## src/rtl/bcd_updown_counter.sv

```systemverilog
// rtl/bcd_updown_counter.sv - N-digit packed-BCD up/down counter with programmable prescaler
// Optional saturating mode: define BCD_COUNTER_SAT_EN.
module bcd_updown_counter #(
  parameter int unsigned        DIGITS    = 4,
  parameter int unsigned        PRESC_W   = 32,
  parameter logic [PRESC_W-1:0] DIV_RESET = PRESC_W'(99_999_999)
) (
  input  logic                  Clk,
  input  logic                  Reset,
  input  logic                  En,
  input  logic                  Up,
  input  logic                  Clear,
  input  logic                  Load,
  input  logic [4*DIGITS-1:0]   LoadVal,
  input  logic                  DivLoad,
  input  logic [PRESC_W-1:0]    Div,
  output logic [4*DIGITS-1:0]   BCDCount,
  output logic                  Tick,
  output logic                  Carry,
  output logic                  Borrow,
  output logic                  LoadErr
);

  localparam int unsigned W = 4 * DIGITS;

  logic [PRESC_W-1:0] presc;
  logic [PRESC_W-1:0] divider;
  logic [W-1:0]       step_val;
  logic               step_wrap;
  logic               load_ok;
  logic               at_term;

  // Ripple one step through the digits; a ripple out of the MSD means wrap.
  always_comb begin : step_logic
    logic       ripple;
    logic [3:0] digit;
    step_val = BCDCount;
    ripple   = 1'b1;
    digit    = 4'd0;
    for (int i = 0; i < DIGITS; i++) begin
      digit = BCDCount[4*i +: 4];
      if (ripple) begin
        if (Up) begin
          if (digit >= 4'd9) begin
            step_val[4*i +: 4] = 4'd0;
          end else begin
            step_val[4*i +: 4] = digit + 4'd1;
            ripple             = 1'b0;
          end
        end else begin
          if (digit == 4'd0) begin
            step_val[4*i +: 4] = 4'd9;
          end else begin
            step_val[4*i +: 4] = digit - 4'd1;
            ripple             = 1'b0;
          end
        end
      end
    end
    step_wrap = ripple;
  end

  always_comb begin
    load_ok = 1'b1;
    for (int i = 0; i < DIGITS; i++) begin
      if (LoadVal[4*i +: 4] > 4'd9) load_ok = 1'b0;
    end
  end

  // >= rather than == so a divider lowered below the running prescaler still fires.
  assign at_term = (presc >= divider);

  always_ff @(posedge Clk or negedge Reset) begin
    if (!Reset) begin
      BCDCount <= '0;
      presc    <= '0;
      divider  <= DIV_RESET;
      Tick     <= 1'b0;
      Carry    <= 1'b0;
      Borrow   <= 1'b0;
      LoadErr  <= 1'b0;
    end else begin
      Tick    <= 1'b0;
      Carry   <= 1'b0;
      Borrow  <= 1'b0;
      LoadErr <= 1'b0;
      if (Clear) begin
        BCDCount <= '0;
        presc    <= '0;
      end else if (Load) begin
        presc <= '0;
        if (load_ok) begin
          BCDCount <= LoadVal;
        end else begin
          LoadErr <= 1'b1;
        end
      end else if (DivLoad) begin
        divider <= Div;
        presc   <= '0;
      end else if (En) begin
        if (at_term) begin
          presc  <= '0;
          Tick   <= 1'b1;
          Carry  <= step_wrap & Up;
          Borrow <= step_wrap & ~Up;
`ifdef BCD_COUNTER_SAT_EN
          if (!step_wrap) BCDCount <= step_val;
`else
          BCDCount <= step_val;
`endif
        end else begin
          presc <= presc + PRESC_W'(1);
        end
      end
    end
  end

endmodule

```

## config.mk

```make
export PLATFORM = asap7
export DESIGN_NAME = bcd_updown_counter
export DESIGN_NICKNAME = d
export VERILOG_FILES = /design/src/rtl/bcd_updown_counter.sv
export SDC_FILE = /design/constraint.sdc
export NUM_CORES = 1
export LEC_CHECK = 0
export ABC_AREA = 1
export BUFFER_PORTS_ARGS = -buffer_cell BUFx2_ASAP7_75t_R
export CAP_MARGIN = 20
export CORE_UTILIZATION = 55
export CORNER = BC
export DETAILED_ROUTE_END_ITERATION = 12
export GPL_TIMING_DRIVEN = 0
export PLACE_DENSITY = 0.77
export REMOVE_ABC_BUFFERS = 1
export SYNTH_ARGS = -nofsm -noshare
export SYNTH_HDL_FRONTEND = slang
export SYNTH_SLANG_ARGS = --single-unit
```

## constraint.sdc

```tcl
# times in ps, capacitances in fF
create_clock -name Clk -period 460 [get_ports Clk]
set_input_delay 23 -clock Clk [delete_from_list [all_inputs] [get_ports Clk]]
set_output_delay 23 -clock Clk [all_outputs]
set_load 2 [all_outputs]
```

==> results of run 1 <==
==> registers in the layout (all words and copies together) (netlist names) <==
| name | cells |
|---|---|
| Carry | 1 |
| Tick | 1 |
| BCDCount | 16 |
| LoadErr | 1 |
| divider | 32 |
| presc | 32 |
| Borrow | 1 |
==> through the flow <==
stage	hold WS [ps]	setup WS (ps)	total power [W]	std cells	instance area, um2
after floorplan	-2.79	130	0.000470	786	95.7
after global placement	37.8	37.5	0.000517	956	104
after detailed placement	37.1	96.8	0.000525	961	105
after CTS	0.0265	148	0.000723	1024	110
after global routing	0.461	131	0.000747	1026	111
final	2.22	139	0.000722	1026	111
==> metal layers <==
layer | vias up | part of all wire [%] | routed length (um)
M1 | 2676 | - | -
M2 | 3719 | 36 | 648
M3 | 391 | 52 | 931
M4 | 61 | 9.4 | 169
M5 | 2 | 3.0 | 54
M6 | 2 | 0 | 0
M7 | - | 0 | 0
==> final cells by class <==
cell class / count / area, um2
multi-input cells: 516 / 55.7
well taps: 96 / 2.80
clock buffers: 13 / 1.69
repair buffers: 129 / 10.2
flip-flops and latches: 84 / 31.8
fillers: 894 / 58.8
clock inverters: 2 / 0.175
inverters: 102 / 4.52
tie cells: 84 / 3.67
==> logic make-up (layout without fill, tap and decap cells) <==
group / Yosys count / count (layout)
simple gates: 310 / 310
compound gates: 170 / 170
buf+inv: 129 / 246
flops: 84 / 84
xor+xnor: 35 / 35
fa+ha+maj: 1 / 1
other cells: 1 / 84
==> how the worst max path moves through the flow <==
stage,startpoint,to,slack [ps],depth (start not counted)
after global placement,Clear,presc[19],38,7
after global routing,Clear,presc[19],131,8
after CTS,Clear,presc[19],148,8
after detailed placement,Clear,presc[19],97,8
after floorplan,Clear,presc[27],130,6
final,Clear,presc[19],139,8
==> worst min-delay path: cells and delay by family <==
kind | cells | cell delay [ps]
AO/OA/AOI/OAI | 2 | 20
buffers and inverters | 1 | 11
AND/OR/NAND/NOR | 1 | 10
==> power groups by stage <==
stage          sequential [W]  combinational [W]  clock (W)
2_1_floorplan        0.000258           0.000213          0
3_3_place_gp         0.000261           0.000255          0
3_5_place_dp         0.000262           0.000263          0
4_1_cts              0.000256           0.000273   0.000194
5_1_grt              0.000258           0.000286   0.000203
6_report             0.000256           0.000274   0.000192
==> layout by cell type, fill, tap and decap left out, types with 3 or more instances in the layout <==
cell	synthesis	layout
AOI21x1	22	22
NOR2x1	90	90
XOR2x1	3	3
AND4x1	4	4
NAND3x1	19	19
INVx1	99	99
AOI22x1	4	4
NOR3x1	3	3
AO22x1	7	7
XNOR2x2	11	11
BUFx2	18	125
OR4x1	4	4
XOR2x2	21	21
NOR2x2	4	4
AND2x2	18	18
OA21x2	10	10
AO32x1	11	11
TIEHIx1	1	84
DFFASRHQNx1	84	84
BUFx4	0	9
OAI21x1	48	48
AND3x4	18	18
AND3x1	38	38
NAND2x1	102	102
BUFx12	0	3
AO21x1	65	65
==> impl_results.md, run 1 <==
- CP most frequent cell: NOR2x1
- Final core utilization: 65.3%
- Share of cells above drive strength 1: 25.4%
- Post-synthesis simple-gate area fraction: 33.7%
- GR Overflow Total: 0
- I/O pin total: 75
- Overall routed net length: 1.80 mm
- Crit path launch type: input port
- GRT Max-Usage Layer: M2
- CTS tree: built
- Arr. time, crit path: 354 ps
- Synth top area share: 33.8%
- HP Start: LoadVal[1]
- Dominant cells by area after synthesis: DFFASRHQNx1 (34%), NAND2x1 (9.5%), NOR2x1 (8.3%), AO21x1 (6.0%), OAI21x1 (5.9%)
- Hold WC Path Type: input port to flip-flop
- GPL Wtd Cong: 0.568
- Area growth from synthesis to layout: 17.2%
- Buf+Inv Stages, Crit Path: 4
- Reg2reg setup slack: 157 ps
- Hold_buf cts: 48
- Final-report hold violation count: 0
- First-pass GRT wire length: 2.98 mm
- Crit-path max cell delay: 77 ps
- Setup Viol. Count Final: 0
- Worst path required time: 494 ps
- Crit path max fanout: 26
- Slew Viols, Final: 0
- Post-synthesis adder-cell area fraction: 0.139%
- Delay-heaviest family, CP: simple AND/OR/NAND/NOR gates
- Dominant synthesized flop cell: DFFASRHQNx1
- Synth cell count leaders: NAND2x1 (102), INVx1 (99), NOR2x1 (90)
- Clk sinks: 84
- Least-Margin Pin Slew: 124 ps
- Unrepaired setup endpoints after global routing: false
- Post-route minimum period: 321 ps
- N_diodes: 0
- Crit-path cells: BUFx2 -> NOR2x1 -> BUFx6f -> AND3x1 -> INVx1 -> NAND2x2 -> INVx2 -> NOR2x1
- GR Layer Usage M3: 20.8%
- Slew HR: 61.2%
- Setup TNS: 0 ps
- Largest family of logic cells by synthesized area: simple AND/OR/NAND/NOR gates
- Final Cycle Share: 69.7%
- Synth warn: 1
- Terminus of the critical flop-to-flop path: presc[27]
- Leakage: 57.6 nW
- Final Net Count: 981
- Crit path max-delay cell type: NAND2x2
- Crit path capture type: flip-flop
- Synthesized area: 94.3 um2
- Worst-Skew Late Latency: 49 ps
- FP Rows: 48
- Remaining DRCs: 0
- Die height: 15.1 um
- Status: completed
- CTS H-tree depth: 3
- Core area: 169 um2
- GR Layer Usage M4: 2.51%
- Seq pwr share: 35.5%
- Die X: 15.1 um
- Largest net degree at the start of global routing: 38
- Clock power frac: 26.6%
- Pwr dens: 6530 mW/mm2
- Max-cap violation count: 0
- Switch share: 39.3%
- Flops & latches, synth: 84
- Mean post-synth cell area: 0.129 um2
- Initial Util: 55.7%
- Hold path depth: 4
- 1st-pass router iterations: 4
- Post-synth ARST share: 100%
- Layout Skew: 3.25 ps
- CTS Buf Count: 9
- Post-synthesis sequential area ratio: 33.8%
- DRT iter0 DRCs: 170
- Yosys cell types: 37
- Worst setup path class: input port to flip-flop
- IO buf count: 74
- Vias in the first global route: 6546
- Vias: 6851
- CTS max path bufs: 2
- Comb pwr share: 37.9%
- Fmax: 3120 MHz
- Routed Antenna Nets: 0
- Post-CTS Setup Inserts: 0
- Reg2reg start: presc[23]
- VDD IR-drop max: 0.00196 V
- R2R depth: 11
- Die area: 228 um2
- Top-count cell post-synth: NAND2x1
- Net load switching power: 0.000284 W
- Vias/cell: 6.68
- WHS Endpoint: BCDCount[1]
- Drt wl/cell: 1.76 um
- Clock slew at reported path FFs: 19 ps
- XOR/XNOR share of the synthesized area: 6.00%
- Gr usage total: 9.99%
- Cell internal pwr: 0.000438 W
- Root buf cell: BUFx4
- Post-Synthesis Cells: 730
- HPWL Detailed: 1.40 mm
- Compound-Gate Fraction of Synth Area: 19.2%
- Post-CTS resize count: 0
- M2 Track Usage GR: 22.6%
- Yosys top cell by area: DFFASRHQNx1
(Power assumes the default switching activity.)
==> run 2: changes to the inputs <==
==> constraint.sdc (replaced) <==
# times in ps, capacitances in fF
create_clock -name Clk -period 330 [get_ports Clk]
set_input_delay 16.5 -clock Clk [delete_from_list [all_inputs] [get_ports Clk]]
set_output_delay 16.5 -clock Clk [all_outputs]
set_load 2 [all_outputs]
==> impl_results.md, run 2 (synthesized netlist as in run 1, its figures left out) <==
- HPWL Detailed: 1.40 mm
- Setup Viol. Count Final: 0
- Largest net degree at the start of global routing: 38
- Core area: 169 um2
- Largest regs: divider x32, presc x32, BCDCount x16
- Fmax: 3180 MHz
- Worst path required time: 364 ps
- Layout Skew: 3.50 ps
- I/O pin total: 75
- Arr. time, crit path: 348 ps
- Vias: 6983
- Post-CTS resize count: 0
- Final Cycle Share: 95.2%
- GRT Max-Usage Layer: M2
- Area growth from synthesis to layout: 20.0%
- Die area: 228 um2
- GR Layer Usage M3: 21.2%
- Crit path max fanout: 26
- GPL Wtd Cong: 0.568
- Gr usage total: 10.1%
- Crit-path max cell delay: 77 ps
- Final-report hold violation count: 0
- Share of cells above drive strength 1: 28.2%
- Remaining DRCs: 0
- Hold WC Path Type: input port to flip-flop
- Crit path max-delay cell type: NAND2x2
- Worst setup path class: input port to flip-flop
- Post-CTS Setup Inserts: 0
- Worst-Skew Late Latency: 49 ps
- Initial Util: 55.7%
- 1st-pass router iterations: 4
- CTS H-tree depth: 3
- CTS tree: built
- Final core utilization: 66.9%
- Final worst slack: 15.8 ps
- Crit path launch type: input port
- Final Net Count: 1018
- Most frequent cells in the layout: BUFx2 (162), NAND2x1 (102), INVx1 (99), NOR2x1 (90)
- Slew Viols, Final: 0
- Worst slack, placed: -26.7 ps
- Slew HR: 61.5%
- Commonest non-fill, non-tap cell in the layout: BUFx2
- N_diodes: 0
- Clock slew at reported path FFs: 19 ps
- Setup TNS: 0 ps
- First-pass GRT wire length: 3.01 mm
- Die height: 15.1 um
- Unrepaired setup endpoints after global routing: false
- CP most frequent cell: NOR2x1
- Max-cap violation count: 0
- Vias in the first global route: 6671
- Least-Margin Pin Slew: 123 ps
- CTS Buf Count: 9
- Crit path capture type: flip-flop
- Clk sinks: 84
- Leakage: 59.2 nW
- Pwr dens: 8970 mW/mm2
- CTS max path bufs: 2
- IO buf count: 74
- Final hold slack: 1.64 ps
- Status: completed
- Die X: 15.1 um
- Root buf cell: BUFx4
- Drt wl/cell: 1.71 um
- GR Layer Usage M4: 2.51%
- Post-route minimum period: 314 ps
- GR Overflow Total: 0
- Vias/cell: 6.57
- Crit-path cells: BUFx2 -> NOR2x1 -> BUFx6f -> AND3x1 -> INVx1 -> NAND2x2 -> INVx2 -> NOR2x1
- Routed Antenna Nets: 0
- Overall routed net length: 1.82 mm
- DRT iter0 DRCs: 192
- Hold_buf cts: 72
- M2 Track Usage GR: 22.5%
- VDD IR-drop max: 0.00273 V
- FP Rows: 48
[run 2: changes by cell type in the layout (fill, tap and decap cells not counted), sizes merged]
cell and change:
BUF +37
[run 2: final cells by class]
class | instances | area, um2
tie | 84 | 3.67
fill | 886 | 56.1
tap | 96 | 2.80
multi-input combinational | 516 | 55.7
clock buffer | 13 | 1.69
timing repair buffer | 166 | 12.9
inverter | 102 | 4.52
sequential | 84 | 31.8
clock inverter | 2 | 0.175
[run 2: worst paths after layout]
check                       startpoint     endpoint  slack, ps  cells after the start
setup / recovery                 Clear    presc[27]         16                      8
hold / removal              LoadVal[9]  BCDCount[9]          2                      4
setup reg to reg             presc[23]    presc[27]         27                     11
hold reg to reg            BCDCount[1]  BCDCount[1]         46                      1
max in group asynchronous        Reset  divider[13]        276                      4
min in group asynchronous        Reset     presc[1]          5                      4
[run 2: where the power goes]
| part | leakage (nW) | internal (W) | switching, W |
|---|---|---|---|
| clock | 1.54 | 0.000134 | 0.000133 |
| combinational | 48.7 | 0.000174 | 0.000217 |
| sequential | 8.96 | 0.000309 | 0.0000481 |
| total | 59.2 | 0.000617 | 0.000398 |
[run 2: through the flow]
stage | total power, W | instances | cell area, um2
finish | 0.00102 | 1063 | 113
global route | 0.00105 | 1063 | 113
CTS | 0.00101 | 1048 | 112
detailed placement | 0.000732 | 961 | 105
global placement | 0.000720 | 956 | 104
floorplan | 0.000656 | 786 | 95.7
[run 2: worst max-delay path, delay by kind of cell]
family	cells	cell delay (ps)
simple gates	4	177
buf+inv	4	138
[run 2: per-layer routing]
layer / wire (um) / part of all wire, %
M7: 0 / 0
M6: 0 / 0
M4: 166 / 9.1
M2: 645 / 35
M5: 53 / 2.9
M3: 958 / 53
